File: src/rtl/soc_mmio_pkg.sv
// Shared address-map constants and region decode for the MMIO fabric.
package soc_mmio_pkg;

    localparam logic [3:0] REG_DMEM_MAX = 4'h7;
    localparam logic [3:0] REG_ACCEL    = 4'h8;
    localparam logic [3:0] REG_LOCAL    = 4'h9;

    localparam logic [2:0] OFF_GPI    = 3'd0;
    localparam logic [2:0] OFF_GPO    = 3'd1;
    localparam logic [2:0] OFF_STATUS = 3'd2;
    localparam logic [2:0] OFF_MASK   = 3'd3;
    localparam logic [2:0] OFF_CNT    = 3'd4;

    localparam int BUS_ERR_BIT = 31;

    typedef enum logic [1:0] {
        SEL_DMEM,
        SEL_ACCEL,
        SEL_LOCAL,
        SEL_NONE
    } sel_e;

    function automatic sel_e decode_region(input logic [3:0] region);
        if (region <= REG_DMEM_MAX) begin
            return SEL_DMEM;
        end else if (region == REG_ACCEL) begin
            return SEL_ACCEL;
        end else if (region == REG_LOCAL) begin
            return SEL_LOCAL;
        end
        return SEL_NONE;
    endfunction

endpackage

File: src/rtl/sticky_edge_flag.sv
// Sticky status bit: set by an event (optionally its rising edge),
// cleared by clr; a set in the same cycle as a clear wins.
module sticky_edge_flag #(
    parameter bit EDGE_DET = 1'b1
) (
    input  logic clk,
    input  logic reset,
    input  logic evt,
    input  logic clr,
    output logic flag
);

    logic r_prev;
    logic r_flag;
    logic w_set;

    assign w_set = evt & ~(EDGE_DET & r_prev);
    assign flag  = r_flag;

    always_ff @(posedge clk or posedge reset) begin
        if (reset) begin
            r_prev <= 1'b0;
            r_flag <= 1'b0;
        end else begin
            r_prev <= evt;
            if (w_set) begin
                r_flag <= 1'b1;
            end else if (clr) begin
                r_flag <= 1'b0;
            end
        end
    end

endmodule

File: src/rtl/soc_mmio_fabric.sv
// MMIO interconnect: routes the core data port to dmem, accelerator
// slots and a local bank (GPI/GPO/status/mask/cycle counter), plus irq.
module soc_mmio_fabric
    import soc_mmio_pkg::*;
#(
    parameter int NUM_ACCEL   = 2,
    parameter int GPI_WIDTH   = 8,
    parameter int GPO_WIDTH   = 8,
    parameter int SYNC_STAGES = 2
) (
    input  logic                    clk,
    input  logic                    reset,
    input  logic [31:0]             addr,
    input  logic [31:0]             write_data,
    input  logic                    WE,
    output logic [31:0]             data_out,
    output logic                    dmem_we,
    input  logic [31:0]             dmem_rd,
    output logic [NUM_ACCEL-1:0]    accel_we,
    input  logic [32*NUM_ACCEL-1:0] accel_rd,
    input  logic [NUM_ACCEL-1:0]    accel_done,
    input  logic [GPI_WIDTH-1:0]    gpi,
    output logic [GPO_WIDTH-1:0]    gpo
    ,
    output logic                    irq
);

    sel_e                 w_sel;
    logic [3:0]           w_slot;
    logic [2:0]           w_off;
    logic                 w_slot_ok;
    logic                 w_wr_local;
    logic                 w_wr_gpo;
    logic                 w_wr_status;
    logic                 w_wr_mask;
    logic                 w_wr_cnt;
    logic                 w_err_evt;
    logic                 w_err_clr;
    logic                 w_err_flag;
    logic [NUM_ACCEL-1:0] w_done_clr;
    logic [NUM_ACCEL-1:0] w_done_flag;
    logic [31:0]          w_status;
    logic [31:0]          w_mask;
    logic [31:0]          w_local_rd;
    logic [31:0]          w_accel_rd;
    logic                 w_unused;

    logic [GPO_WIDTH-1:0] r_gpo;
    logic [NUM_ACCEL-1:0] r_mask_done;
    logic                 r_mask_err;
    logic [31:0]          r_cnt;
    logic                 r_irq;
    logic [GPI_WIDTH-1:0] r_sync [SYNC_STAGES];

    assign w_sel     = decode_region(addr[11:8]);
    assign w_slot    = addr[7:4];
    assign w_off     = addr[4:2];
    assign w_slot_ok = {1'b0, w_slot} < 5'(NUM_ACCEL);
    assign w_unused  = ^{addr[31:12], addr[1:0], write_data};

    assign w_wr_local  = WE & (w_sel == SEL_LOCAL);
    assign w_wr_gpo    = w_wr_local & (w_off == OFF_GPO);
    assign w_wr_status = w_wr_local & (w_off == OFF_STATUS);
    assign w_wr_mask   = w_wr_local & (w_off == OFF_MASK);
    assign w_wr_cnt    = w_wr_local & (w_off == OFF_CNT);

    assign w_done_clr = {NUM_ACCEL{w_wr_status}} & write_data[NUM_ACCEL-1:0];
    assign w_err_clr  = w_wr_status & write_data[BUS_ERR_BIT];
    assign w_err_evt  = WE & ((w_sel == SEL_NONE) |
                              ((w_sel == SEL_ACCEL) & ~w_slot_ok));

    assign dmem_we = WE & (w_sel == SEL_DMEM);

    always_comb begin
        accel_we = '0;
        for (int i = 0; i < NUM_ACCEL; i++) begin
            accel_we[i] = WE & (w_sel == SEL_ACCEL) & (w_slot == 4'(i));
        end
    end

    genvar g;
    for (g = 0; g < NUM_ACCEL; g++) begin : g_done
        sticky_edge_flag #(
            .EDGE_DET (1'b1)
        ) u_done (
            .clk   (clk),
            .reset (reset),
            .evt   (accel_done[g]),
            .clr   (w_done_clr[g]),
            .flag  (w_done_flag[g])
        );
    end

    // Errors are level events: every faulting write re-arms the flag.
    sticky_edge_flag #(
        .EDGE_DET (1'b0)
    ) u_bus_err (
        .clk   (clk),
        .reset (reset),
        .evt   (w_err_evt),
        .clr   (w_err_clr),
        .flag  (w_err_flag)
    );

    always_ff @(posedge clk or posedge reset) begin
        if (reset) begin
            r_gpo       <= '0;
            r_mask_done <= '0;
            r_mask_err  <= 1'b0;
            r_cnt       <= '0;
            r_irq       <= 1'b0;
        end else begin
            if (w_wr_gpo) begin
                r_gpo <= write_data[GPO_WIDTH-1:0];
            end
            if (w_wr_mask) begin
                r_mask_done <= write_data[NUM_ACCEL-1:0];
                r_mask_err  <= write_data[BUS_ERR_BIT];
            end
            r_cnt <= w_wr_cnt ? 32'd0 : r_cnt + 32'd1;
            r_irq <= (|(w_done_flag & r_mask_done)) | (w_err_flag & r_mask_err);
        end
    end

    always_ff @(posedge clk or posedge reset) begin
        if (reset) begin
            for (int i = 0; i < SYNC_STAGES; i++) begin
                r_sync[i] <= '0;
            end
        end else begin
            r_sync[0] <= gpi;
            for (int i = 1; i < SYNC_STAGES; i++) begin
                r_sync[i] <= r_sync[i-1];
            end
        end
    end

    always_comb begin
        w_status                      = '0;
        w_status[NUM_ACCEL-1:0]       = w_done_flag;
        w_status[BUS_ERR_BIT]         = w_err_flag;
        w_mask                        = '0;
        w_mask[NUM_ACCEL-1:0]         = r_mask_done;
        w_mask[BUS_ERR_BIT]           = r_mask_err;
    end

    always_comb begin
        w_local_rd = '0;
        case (w_off)
            OFF_GPI:    w_local_rd = 32'(r_sync[SYNC_STAGES-1]);
            OFF_GPO:    w_local_rd = 32'(r_gpo);
            OFF_STATUS: w_local_rd = w_status;
            OFF_MASK:   w_local_rd = w_mask;
            OFF_CNT:    w_local_rd = r_cnt;
            default:    w_local_rd = '0;
        endcase
    end

    always_comb begin
        w_accel_rd = '0;
        for (int i = 0; i < NUM_ACCEL; i++) begin
            if (w_slot == 4'(i)) begin
                w_accel_rd = accel_rd[32*i +: 32];
            end
        end
    end

    always_comb begin
        data_out = '0;
        unique case (w_sel)
            SEL_DMEM:  data_out = dmem_rd;
            SEL_ACCEL: data_out = w_slot_ok ? w_accel_rd : 32'd0;
            SEL_LOCAL: data_out = w_local_rd;
            SEL_NONE:  data_out = '0;
            default:   data_out = '0;
        endcase
    end

    assign gpo = r_gpo;
    assign irq = r_irq;

endmodule

File: config.mk
export PLATFORM = ihp-sg13g2
export DESIGN_NAME = soc_mmio_fabric
export DESIGN_NICKNAME = d
export VERILOG_FILES = /design/src/rtl/soc_mmio_pkg.sv /design/src/rtl/sticky_edge_flag.sv /design/src/rtl/soc_mmio_fabric.sv
export SDC_FILE = /design/constraint.sdc
export NUM_CORES = 1
export LEC_CHECK = 0
export BUFFER_PORTS_ARGS = -buffer_cell sg13g2_buf_2
export CAP_MARGIN = 10
export CORE_AREA = 18 18 158 133
export DETAILED_ROUTE_END_ITERATION = 8
export DIE_AREA = 0 0 176 151
export PLACE_DENSITY = 0.82
export SLEW_MARGIN = 25
export SYNTH_ARGS = -nofsm -noshare
export SYNTH_HDL_FRONTEND = slang
export SYNTH_SLANG_ARGS = --single-unit
File: constraint.sdc
create_clock -name clk -period 1.8 [get_ports clk]
set_input_delay 0 -clock clk [delete_from_list [all_inputs] [get_ports clk]]
set_output_delay 0 -clock clk [all_outputs]
set_load 0.03 [all_outputs]
# ---- After elaboration in Yosys (flattened, before gate mapping)
# Cells that the tools add are included.
# W data, S select, Z words.
dict set report word_totals {
  elab_cells 73
  in_bits 173
  register_bits 65
  output_inout_bits 44
}
dict set report op_classes {
  n_lt_le_gt_ge 2
  reduce_logical 7
  addsub 1
  eq_ne 10
  muxes 19
  n_bitwise 22
}
# operator count
set ops {}
lappend ops {{$pmux W32 S5} 1}
lappend ops {{$mux W32} 4}
lappend ops {{$pmux W32 S4} 1}
lappend ops {{$add A32 B1 Y32 const B} 1}
lappend ops {{$and A1 B1 Y1} 15}
lappend ops {{$mux W1} 9}
lappend ops {{$eq A4 B4 Y1 const B} 2}
lappend ops {{$mux W2} 4}
lappend ops {{$eq A3 B2 Y1 const B} 2}
lappend ops {{$reduce_bool A2 Y1} 3}
lappend ops {{$and A2 B2 Y2} 2}
lappend ops {{$eq A2 B2 Y1 const B} 2}
lappend ops {{$eq A4 B1 Y1 const B} 1}
lappend ops {{$le A4 B3 Y1 const B} 1}
lappend ops {{$logic_not A4 Y1} 1}
lappend ops {{$lt A4 B2 Y1 const B} 1}
lappend ops {{$eq A3 B1 Y1 const B} 1}
lappend ops {{$eq A3 B3 Y1 const B} 1}
lappend ops {{$logic_not A3 Y1} 1}
lappend ops {{$not A1 Y1} 3}
lappend ops {{$eq A2 B1 Y1 const B} 1}
lappend ops {{$logic_not A2 Y1} 1}
lappend ops {{$or A1 B1 Y1} 2}
lappend ops {{$reduce_or A2 Y1} 1}

# ---- Longest topological paths before layout
# Gate-level depths: netlist of the first run.
dict set report depth {
  depth_word 11
  depth_mapped 7
  ltp_nobuf 4
}

# ---- By module
# Synthesis of the first run repeated with hierarchy kept, for this count alone.
dict set report hier_totals {
  hier_cells 444
  area_unflattened_um2 7198.1
}
# module seq_area_each_um2 area_each_um2 cells_each n_inst
set by_module_without_submodules {}
lappend by_module_without_submodules {soc_mmio_fabric 2939.3 6866.0 428 1}
lappend by_module_without_submodules {{sticky_edge_flag at g_done[0].u_done ...} 98.0 128.8 6 2}
lappend by_module_without_submodules {{sticky_edge_flag at u_bus_err} 49.0 74.4 4 1}

# ---- Worst setup path before layout of the first run
# No wires, ideal clock.
dict set report synth_timing {
  kind {register -> register}
  startpoint {reg r_cnt[0]}
  endpoint {reg r_cnt[24]}
  t_arrival_ns 1.103
  setup_time_ns 0.122
  n_path_buf 2
  period_less_slack_ns 1.225
  stages_incl_launch_ff 7
  setup_slack_ns 0.575
  required_time_ns 1.678
  path_cell_list {dfrbpq_1 > buf_8 > nand4_1 > or4_2 > buf_8 > nor3_1 > mux2_1}
}
dict set report synth_between {
  elab_chain_cells 2
}
# element line
set synth_rtl {}
lappend synth_rtl {{start, declared} soc_mmio_fabric.sv:51} ;# logic [31:0] r_cnt;
lappend synth_rtl {{start signal, assigned} soc_mmio_fabric.sv:120} ;# r_cnt <= w_wr_cnt ? 32'd0 : r_cnt + 32'd1;
lappend synth_rtl {{$add A32 B1 Y32} soc_mmio_fabric.sv:120}
lappend synth_rtl {{$mux W32} soc_mmio_fabric.sv:120}
# Every way passes these cells.
# A chain may end at the register's enable or synchronous reset.

# ---- Worst setup path in the final report of the first run
dict set report layout_timing {
  startpoint {in addr[11]}
  endpoint {out data_out[22]}
}
dict set report layout_between {
  elab_chain_cells 7
  elab_cells_between_ends 14
  classes_between {order compare (1); eq/ne (5); mux (7); reduce/logical (1)}
}
# element line
set layout_rtl {}
lappend layout_rtl {{start, declared} soc_mmio_fabric.sv:13} ;# input logic [31:0] addr,
lappend layout_rtl {{$eq A4 B4 Y1} soc_mmio_pkg.sv:28} ;# end else if (region == REG_LOCAL) begin
lappend layout_rtl {{$mux W1} soc_mmio_pkg.sv:28}
lappend layout_rtl {{$mux W1} soc_mmio_pkg.sv:26} ;# end else if (region == REG_ACCEL) begin
lappend layout_rtl {{$mux W1} soc_mmio_pkg.sv:24} ;# if (region <= REG_DMEM_MAX) begin
lappend layout_rtl {{$mux W2 (*)} soc_mmio_pkg.sv:31} ;# return SEL_NONE;
lappend layout_rtl {{$eq A2 B2 Y1, or another cell as far along} soc_mmio_fabric.sv:170} ;# unique case (w_sel)
lappend layout_rtl {{$pmux W32 S4 (*)} soc_mmio_fabric.sv:170}
lappend layout_rtl {{end, declared} soc_mmio_fabric.sv:16} ;# output logic [31:0] data_out,
# Mark *: on every way between the ends. The rest lies on a longest branch, timed or not.

==> impl_metrics.env, run 1 <==
export IMPL_total_power_mw=4.67
export IMPL_p_leak_nw=447
export IMPL_grt_usage_pct=9.62
export IMPL_r2r_start="r_cnt[0]"
export IMPL_vias_per_cell=6.32
export IMPL_clkSinkCount=65
export IMPL_max_freq_mhz=631
export IMPL_status="complete, but fails checks"
export IMPL_path_class="input port to primary output"
export IMPL_worstMarginPinSlew_ns=0.523
export IMPL_die_area_sq_mm=0.0266
export IMPL_end_kind="primary output"
export IMPL_ys_ff_latch=65
export IMPL_reg2reg_slack_ns=0.30
export IMPL_grt_max_degree=17
export IMPL_violations="max-fanout violations"
export IMPL_antenna_found_initial=0
export IMPL_routabilityCongestion=0.479
export IMPL_finalCriticalPeriod_ns=1.59
export IMPL_finalMaxSlewViolations=0
export IMPL_synth_top_area_cell="dfrbpq_1"
export IMPL_slew_headroom_pct=79.2
export IMPL_nFillCells=753
export IMPL_fin_crit_sh_pct=88.1
export IMPL_drv_fanout=1
export IMPL_dp_hpwl_um=15300
export IMPL_dr_wl_metal4_um=1010
export IMPL_skew_ns=0.00410
export IMPL_wl_per_cell_um=28.8
export IMPL_cts_resized=0
export IMPL_ys_types=33
export IMPL_cp_start_kind="input port"
export IMPL_clkSlewWorstSetupHoldPaths_ns=0.03
export IMPL_synthTopCellsByCount="dfrbpq_1 (65), mux2_1 (65), nor2b_1 (38)"
export IMPL_first_pass_iters=4
export IMPL_core_sq_mm=0.0158
export IMPL_synthTopCellsByArea="dfrbpq_1 (42%), mux2_1 (16%), a221oi_1 (4.6%), nor2b_1 (4.6%), nor2_1 (2.9%)"
export IMPL_taps=0
export IMPL_totalWireLength_um=19300
export IMPL_arrival_ns=1.59
export IMPL_areaGrowthSynthToFinish_pct=34.1
export IMPL_ctsHtreeMaxLevel=4
export IMPL_vdd_drop_max_uv=9670
export IMPL_whs_ns=0.103
export IMPL_rsz0062_at_grt="no"
export IMPL_cts_setup_buffers=0
export IMPL_syn_num_nets=618
export IMPL_dr_wl_metal3_um=7230
export IMPL_powerDensity_mw_per_mm2=462
export IMPL_antenna_cells=0
export IMPL_synthCells=445
export IMPL_die_w_um=176
export IMPL_io_buffers=171
export IMPL_ios=217
export IMPL_final_layout_size_suffix_gt1_share_pct=30.0
export IMPL_max_clock_path_buffers=2
export IMPL_reg2reg_depth=5
export IMPL_yosysWarningCount=1
export IMPL_initial_core_util_pct=47.6
export IMPL_synth_top_area_share_pct=42.2
export IMPL_min_path_type="input port to async pin"
export IMPL_holdBufCountCts=22
export IMPL_setup_tns_ns=0
export IMPL_metal2Wirelength_um=11100
export IMPL_avgSynthCellArea_sq_um=16.9
export IMPL_cap_viol_max_count=0
export IMPL_cts_buffers_inserted=17
export IMPL_crit_fanout=8
export IMPL_ant_nets=0
export IMPL_clk_latency_ns=0.29
export IMPL_synth_top_flop_cell="dfrbpq_1"
export IMPL_overflow=0
export IMPL_nets=831
export IMPL_grt_pass1_vias=4189
export IMPL_hold_viol=0
export IMPL_die_h_um=151
export IMPL_critical_path_required_ns=1.80
export IMPL_route_detailed_drc=0
export IMPL_synth_cell_area_sq_mm=0.00754
export IMPL_row_count=30
export IMPL_num_vias=4243
export IMPL_tritoncts="done"
export IMPL_seq_area_frac_synth_pct=42.2
export IMPL_setup_viol=0
export IMPL_r2r_end="r_cnt[24]"
export IMPL_cts_root_buffer="buf_8"
export IMPL_grt_first_pass_wirelength_um=29300
export IMPL_drtIter0Drc=345
==> power breakdown <==
group	internal, mW	switching (mW)
combinational	0.293	0.264
clock	1.35	0.534
sequential	2.11	0.116
total	3.76	0.914
==> cell families (layout without fill, tap and decap cells) <==
group | count (synthesis) | count (layout) | share of synthesized area, %
compound gates | 70 | 70 | 10.7
xor+xnor | 13 | 13 | 2.50
mux | 66 | 66 | 15.9
simple gates | 154 | 154 | 19.7
buf+inv | 77 | 303 | 9.00
flops | 65 | 65 | 42.2
==> per-layer routing <==
metal / vias to the layer above / GRT usage [%] / share of wire (%)
Metal5: - / 0 / 0
Metal4: 0 / 0.780 / 5.2
Metal3: 176 / 12.8 / 37
Metal2: 1994 / 27.1 / 57
Metal1: 2073 / - / -
==> cell type report <==
class | count | area (sq um) | share of cell area, %
Clock buffer | 17 | 749 | 7.41
Multi-Input combinational cell | 303 | 3680 | 36.4
Inverter | 36 | 196 | 1.94
Sequential cell | 65 | 3180 | 31.5
Clock inverter | 15 | 81.6 | 0.807
Timing Repair Buffer | 235 | 2220 | 22.0
==> layout by cell type, fill, tap and decap left out <==
cell type      count
a21o_1             3
a21oi_1            6
a221oi_1          24
a22oi_1           18
and2_1             4
and3_1             2
and4_1             8
buf_1             39
buf_16            16
buf_2            174
buf_8              1
dfrbpq_1          65
dlygate4sd3_1     22
inv_1             51
mux2_1            65
mux2_2             1
nand2_1           17
nand2_2            1
nand3_1            8
nand3b_1           2
nand4_1           13
nor2_1            30
nor2b_1           38
nor3_1             6
nor4_1            10
nor4_2             2
o21ai_1           19
or2_1              4
or2_2              1
or3_1              3
or3_2              3
or4_2              2
xnor2_1            4
xor2_1             9
==> worst max-delay path, cell delays in order <==
cell and delay, ns:
dlygate4sd3_1 0.36, buf_2 0.13, nand2_2 0.10, nor4_2 0.39, buf_1 0.27, a221oi_1 0.16
inv_1 0.05, buf_2 0.12
==> flip-flops by register name (all words and copies together) (netlist names) <==
name	flops
gpo	8
r_cnt	32
r_mask_done	2
r_mask_err	1
u_bus_err.flag	1
g_done.u_done.r_prev	2
g_done.u_done.flag	2
r_sync	16
irq	1
==> worst max path at each step <==
stage | from | endpoint | depth (start not counted)
after floorplan | reset | g_done[0].u_done.flag | 1
final | addr[11] | data_out[22] | 8
after global routing | addr[11] | data_out[22] | 8
after CTS | addr[11] | data_out[22] | 8
after detailed placement | r_cnt[0] | r_cnt[24] | 5
after global placement | r_cnt[0] | r_cnt[24] | 5
==> through the flow <==
step	util [%]	area, sq um	setup WS, ns	std cells
2_1_floorplan	-	7540	0.455	445
3_3_place_gp	56.3	8920	0.405	617
3_5_place_dp	56.3	8920	0.331	617
4_1_cts	63.8	10100	0.214	671
5_1_grt	63.8	10100	0.108	671
6_report	63.8	10100	0.214	671
(Power assumes the default switching activity.)
==> run 2, diff against run 1 <==
Settings changed: ABC_AREA set to 1, CORE_AREA 18 18 158 133 to 18 18 154 130, DIE_AREA 0 0 176 151 to 0 0 172 148, PLACE_DENSITY 0.82 to 0.81.
==> run 2 against run 1 <==
The flow finishes with violations (max-fanout violations, negative setup slack); fmax shrank 26%; critical path type is now flip-flop to flip-flop; critical path depth grew 8; via count increased by 6.8%; sequential power shrank 2%; highest routed layer is now Metal5.
==> impl_metrics.env, run 2 <==
export IMPL_antenna_cells=0
export IMPL_ios=217
export IMPL_clk_latency_ns=0.33
export IMPL_route_detailed_drc=0
export IMPL_crit_fanout=4
export IMPL_clkSinkCount=65
export IMPL_worstPathCellList="nand2_2 > nor3_2 > nand4_1 > nor3_2 > nand4_1 > nor3_2 > nand4_1 > nor3_2 > nand4_1 > nor3_2 > buf_2 > nand2_2 > nor3_2 > nand3_1 > nand2_1 > nor2_1"
export IMPL_utilization_pct=66.2
export IMPL_tritoncts="done"
export IMPL_ys_types=17
export IMPL_yosys_area_share_simple_pct=37.3
export IMPL_areaGrowthSynthToFinish_pct=42.4
export IMPL_synth_compound_area_share_pct=6.70
export IMPL_worstMarginPinSlew_ns=0.466
export IMPL_violations="max-fanout violations, negative setup slack"
export IMPL_drtIter0Drc=307
export IMPL_synth_most_common_cell="nand2_1"
export IMPL_end_kind="flip-flop"
export IMPL_synthCells=539
export IMPL_critical_path_required_ns=2.01
export IMPL_synth_top_flop_cell="dfrbpq_1"
export IMPL_swShare_pct=19.7
export IMPL_dr_wl_metal4_um=1070
export IMPL_skew_ns=0.00374
export IMPL_grt_pass1_vias=4477
export IMPL_fin_crit_sh_pct=119
export IMPL_io_buffers=171
export IMPL_p_comb_share_pct=13.5
export IMPL_vias_per_cell=5.51
export IMPL_whs_path_depth=5
export IMPL_initial_core_util_pct=46.5
export IMPL_vdd_drop_max_uv=8720
export IMPL_metal2Wirelength_um=9740
export IMPL_r2r_end="r_cnt[30]"
export IMPL_dp_hpwl_um=15000
export IMPL_wl_per_cell_um=22.9
export IMPL_intPower_mw=3.06
export IMPL_place_ws_ns=-0.317
export IMPL_setup_viol=11
export IMPL_crit_top_cell="nor3_2"
export IMPL_p_seq_share_pct=57.3
export IMPL_finalCriticalPeriod_ns=2.14
export IMPL_pwr_share_clk_pct=29.2
export IMPL_arrival_ns=2.36
export IMPL_p_leak_nw=385
export IMPL_stdcell_area_sq_mm=0.00982
export IMPL_synthXorXnorAreaFrac_pct=0
export IMPL_path_class="flip-flop to flip-flop"
export IMPL_grt_max_degree=17
export IMPL_rsz0062_at_grt="yes"
export IMPL_switchingPower_uw=752
export IMPL_slowest_stage="dfrbpq_1"
export IMPL_status="complete, but fails checks"
export IMPL_ys_ff_latch=65
export IMPL_ant_nets=0
export IMPL_powerDensity_mw_per_mm2=388
export IMPL_min_path_type="input port to flip-flop"
export IMPL_die_h_um=148
export IMPL_finalMaxSlewViolations=0
export IMPL_routabilityCongestion=0.564
export IMPL_setup_tns_ns=-2.71
export IMPL_muxShareOfSynthArea_pct=1.58
export IMPL_die_area_sq_mm=0.0255
export IMPL_synthTopCellsByArea="dfrbpq_1 (46%), nand2_1 (18%), inv_1 (6.2%), nand3_1 (6.2%), o21ai_1 (5.7%)"
export IMPL_syn_num_nets=712
export IMPL_min_from="addr[8]"
export IMPL_max_freq_mhz=467
export IMPL_cts_root_buffer="buf_4"
export IMPL_totalWireLength_um=18800
export IMPL_grt_usage_pct=9.65
export IMPL_synth_cell_area_sq_mm=0.00690
export IMPL_min_to="gpo[1]"
export IMPL_ctsHtreeMaxLevel=4
export IMPL_setup_slack_ns=-0.343
export IMPL_grt_first_pass_wirelength_um=28200
export IMPL_cp_start_kind="flip-flop"
export IMPL_worst_path_largest_cell_delay_ns=0.19
export IMPL_seq_area_frac_synth_pct=46.1
export IMPL_final_layout_size_suffix_gt1_share_pct=27.0
export IMPL_antenna_found_initial=0
export IMPL_largest_reg_flops=32
export IMPL_taps=0
export IMPL_slew_headroom_pct=81.4
export IMPL_reg2reg_depth=16
export IMPL_yosysWarningCount=1
export IMPL_synth_comb_area_leader="simple AND/OR/NAND/NOR gates"
export IMPL_synthTopCellsByCount="nand2_1 (173), inv_1 (79), dfrbpq_1 (65)"
export IMPL_r2r_start="r_cnt[0]"
export IMPL_overflow=0
export IMPL_core_sq_mm=0.0148
export IMPL_row_count=29
export IMPL_cts_buffers_inserted=17
export IMPL_final_common_cell="buf_2"
export IMPL_die_w_um=172
export IMPL_num_vias=4530
export IMPL_synth_top_area_share_pct=46.1
export IMPL_layout_common_cells="buf_2 (177), nand2_1 (171), inv_1 (90)"
export IMPL_nets=982
export IMPL_hold_viol=0
export IMPL_synth_top_area_cell="dfrbpq_1"
export IMPL_clkSlewWorstSetupHoldPaths_ns=0.03
export IMPL_first_pass_iters=4
export IMPL_cap_viol_max_count=0
export IMPL_avgSynthCellArea_sq_um=12.8
export IMPL_drv_fanout=1
export IMPL_largest_register="r_cnt"
export IMPL_place_area_sq_mm=0.00875
export IMPL_reg2reg_slack_ns=-0.34
export IMPL_dr_wl_metal3_um=7960
export IMPL_max_clock_path_buffers=2
## run 2: cell count changes in the layout (fill, tap and decap cells not counted), moves of 13 or more
| cell | previous run | this run |
|---|---|---|
| buf_16 | 16 | 0 |
| a22oi_1 | 18 | 5 |
| a221oi_1 | 24 | 0 |
| nor3_1 | 6 | 33 |
| nor2b_1 | 38 | 0 |
| buf_8 | 1 | 17 |
| inv_1 | 51 | 90 |
| mux2_1 | 65 | 6 |
| o21ai_1 | 19 | 43 |
| buf_1 | 39 | 68 |
| nand2_1 | 17 | 171 |
| nand3_1 | 8 | 47 |
## run 2: cells by family after synthesis
family,Yosys count
AO/OA/AOI/OAI,50
buffers and inverters,99
AND/OR/NAND/NOR,319
flip-flops,65
multiplexers,6
## run 2: worst max-delay path by stage
stage | startpoint | endpoint | slack (ns) | depth (start not counted)
floorplan | r_cnt[0] | r_cnt[31] | -0.39 | 15
global route | r_cnt[0] | r_cnt[30] | -0.47 | 15
detailed placement | r_cnt[0] | r_cnt[31] | -0.32 | 15
finish | r_cnt[0] | r_cnt[30] | -0.34 | 16
CTS | r_cnt[0] | r_cnt[30] | -0.21 | 16
global placement | r_cnt[0] | r_cnt[31] | -0.18 | 15
## run 2: metrics by stage
step	cells	power (mW)	hold WS (ns)
2_1_floorplan	539	2.43	0.0322
3_3_place_gp	751	2.65	0.0906
3_5_place_dp	751	2.67	0.0910
4_1_cts	817	3.82	0.0386
5_1_grt	822	3.96	0.0821
6_report	822	3.81	0.0598
## run 2: final cells by class
type | count | area [sq um]
clock inverter | 15 | 81.6
sequential | 65 | 3190
clock buffer | 17 | 392
fill | 744 | 5010
inverter | 79 | 437
multi-input combinational | 375 | 3200
timing repair buffer | 271 | 2530
## run 2: timing repair
item,in CTS,in global routing
endpoints found under the setup margin,8,13
setup buffers,9,8
pin swaps,1,3
gates resized for setup,9,13
hold buffers,25,0
hold endpoints to repair,28,0
## run 2: metal layers
layer | up-vias | part of all wire, % | GRT usage (%)
Metal4 | 4 | 5.7 | 0.444
Metal1 | 2324 | - | -
Metal3 | 176 | 42 | 14.9
Metal5 | - | 0.19 | 0.0566
Metal2 | 2026 | 52 | 24.2
## run 2: worst max-delay path: cells and delay by family, from the launching register on
family        cells  cell delay [ns]
buf+inv           1             0.12
simple gates     15             1.72
flops             1             0.19
## run 2: power by group through the flow
stage                     registers [mW]  logic, mW  clock network, mW
final                               2.19      0.515               1.11
after global placement              2.19      0.459                  0
after CTS                           2.18      0.507               1.13
after detailed placement            2.20      0.469                  0
after floorplan                     2.22      0.215                  0
after global routing                2.20      0.563               1.20
==> run 3, diff against run 2 <==
Settings changed: CORE_AREA 18 18 154 130 to 18 18 146 136, DIE_AREA 0 0 172 148 to 0 0 164 154, PLACE_DENSITY 0.81 to 0.82, SKIP_CTS_REPAIR_TIMING set to 1.
==> run 3 against run 2 <==
The run still ends with max-fanout violations, negative setup slack unresolved; utilization rose by 1.7 points; critical path depth up 1; worst setup slack got worse by 0.028 ns; clock skew hardly changed; cell count decreased by 0.24%; sequential cell count unchanged; design area about the same; combinational power fell by 1%; count of clock-buffer cells in the layout unchanged; register-to-register slack lost 0.03 ns; total power shrank 0.24%; largest power group unchanged.
==> impl_metrics.env, run 3 (same netlist as run 2, synthesis figures left out) <==
export IMPL_setup_tns_ns=-2.88
export IMPL_clk_latency_ns=0.33
export IMPL_drv_fanout=1
export IMPL_path_class="flip-flop to flip-flop"
export IMPL_cts_root_buffer="buf_4"
export IMPL_status="complete, but fails checks"
export IMPL_setup_viol=11
export IMPL_metal4_usage_pct=0
export IMPL_finalMaxSlewViolations=0
export IMPL_route_detailed_drc=0
export IMPL_tritoncts="done"
export IMPL_hold_viol=0
export IMPL_crit_fanout=4
export IMPL_ctsHtreeMaxLevel=4
export IMPL_die_h_um=154
export IMPL_overflow=0
export IMPL_worstPathCellList="nand2_2 > nor3_2 > nand4_1 > nor3_2 > nand4_1 > nor3_2 > nand4_1 > buf_2 > nor3_2 > nand4_1 > nor3_2 > buf_2 > nand2_2 > nor3_2 > nand3_1 > nand2_1 > nor2_1"
export IMPL_min_path_type="input port to flip-flop"
export IMPL_die_area_sq_mm=0.0253
export IMPL_fin_crit_sh_pct=121
export IMPL_swShare_pct=19.6
export IMPL_slowest_stage="dfrbpq_1"
export IMPL_metal2_usage_pct=22.9
export IMPL_end_kind="flip-flop"
export IMPL_crit_top_cell="nor3_2"
export IMPL_core_sq_mm=0.0145
export IMPL_critPathBufInv=2
export IMPL_io_buffers=171
export IMPL_initial_core_util_pct=47.7
export IMPL_arrival_ns=2.39
export IMPL_p_leak_nw=367
export IMPL_layout_common_cells="buf_2 (177), nand2_1 (172), inv_1 (91)"
export IMPL_vias_per_cell=5.41
export IMPL_totalWireLength_um=18600
export IMPL_setup_slack_ns=-0.372
export IMPL_dp_hpwl_um=14800
export IMPL_row_count=30
export IMPL_cp_top_family="simple AND/OR/NAND/NOR gates"
export IMPL_taps=0
export IMPL_final_common_cell="buf_2"
export IMPL_nFillCells=702
export IMPL_switchingPower_uw=745
export IMPL_antenna_cells=0
export IMPL_clkSlewWorstSetupHoldPaths_ns=0.03
export IMPL_largest_reg_flops=32
export IMPL_intPower_mw=3.06
export IMPL_p_seq_share_pct=57.5
export IMPL_p_comb_share_pct=13.4
export IMPL_max_freq_mhz=461
export IMPL_rsz0062_at_grt="yes"
export IMPL_dp_cells=757
export IMPL_skew_ns=0.00345
export IMPL_critical_path_required_ns=2.01
export IMPL_use_metal3_pct=15.2
export IMPL_worst_path_largest_cell_delay_ns=0.19
export IMPL_violations="max-fanout violations, negative setup slack"
export IMPL_cts_buffers_inserted=17
export IMPL_busiest_layer="Metal2"
export IMPL_vdd_drop_max_uv=6330
export IMPL_drtIter0Drc=290
export IMPL_areaGrowthSynthToFinish_pct=42.5
export IMPL_grt_usage_pct=9.33
export IMPL_grt_first_pass_wirelength_um=26900
export IMPL_dr_wl_metal3_um=8170
export IMPL_routabilityCongestion=0.568
export IMPL_dr_wl_metal4_um=675
export IMPL_clkSinkCount=65
export IMPL_largest_register="r_cnt"
export IMPL_metal2Wirelength_um=9690
export IMPL_num_vias=4439
export IMPL_wl_per_cell_um=22.7
export IMPL_die_w_um=164
export IMPL_final_layout_size_suffix_gt1_share_pct=27.2
export IMPL_antenna_found_initial=0
export IMPL_cp_start_kind="flip-flop"
export IMPL_powerDensity_mw_per_mm2=387
export IMPL_stdcell_area_sq_mm=0.00983
export IMPL_cap_viol_max_count=0
export IMPL_finalCriticalPeriod_ns=2.17
export IMPL_ant_nets=0
export IMPL_pwr_share_clk_pct=29.1
export IMPL_first_pass_iters=4
export IMPL_final_cell_count_no_fill=820
export IMPL_slew_headroom_pct=80.6
export IMPL_grt_pass1_vias=4193
export IMPL_place_area_sq_mm=0.00880
export IMPL_grt_max_degree=17
export IMPL_worstMarginPinSlew_ns=0.487
export IMPL_max_clock_path_buffers=2
export IMPL_nets=980
export IMPL_utilization_pct=67.9
export IMPL_total_power_mw=3.80
export IMPL_ios=217
## run 3: per-stage QoR
stage	hold slack [ns]	setup slack (ns)
after floorplan	0.0322	-0.387
after global placement	0.0907	-0.105
after detailed placement	0.0910	-0.188
after CTS	-0.261	-0.311
after global routing	0.0187	-0.607
final	0.0171	-0.372
## run 3: worst register-to-register path, delay by kind of cell, from the launching register on
family,cells,stage delay [ns]
flip-flops,1,0.19
AND/OR/NAND/NOR,15,1.64
buffers and inverters,2,0.22
## run 3: worst paths after layout
path                             from  slack, ns         to  cells past startpoint
min                           addr[3]       0.02     gpo[1]                      4
max                          r_cnt[0]      -0.37  r_cnt[30]                     17
min in group asynchronous       reset       0.34     gpo[2]                      3
min reg2reg                r_sync[10]       0.19  r_sync[2]                      0
max reg2reg                  r_cnt[0]      -0.37  r_cnt[30]                     17
max in group asynchronous       reset       0.90  r_cnt[31]                      6
## run 3: per-layer routing
layer	vias to the layer above	part of all wire, %
Metal1	2315	-
Metal2	1999	52
Metal3	121	44
Metal4	4	3.6
Metal5	-	0.33
## run 3: area by class of cell
class	instances	area [sq um]	share of cell area [%]
clock inverter	15	81.6	0.830
multi-input combinational	375	3200	32.6
inverter	79	446	4.54
sequential	65	3190	32.4
clock buffer	17	392	3.99
timing repair buffer	269	2520	25.7
## run 3: power by group through the flow
stage	sequential [mW]	combinational (mW)	clock, mW
after floorplan	2.22	0.215	0
after global placement	2.20	0.458	0
after detailed placement	2.20	0.468	0
after CTS	2.19	0.472	1.13
after global routing	2.20	0.560	1.20
final	2.19	0.509	1.11
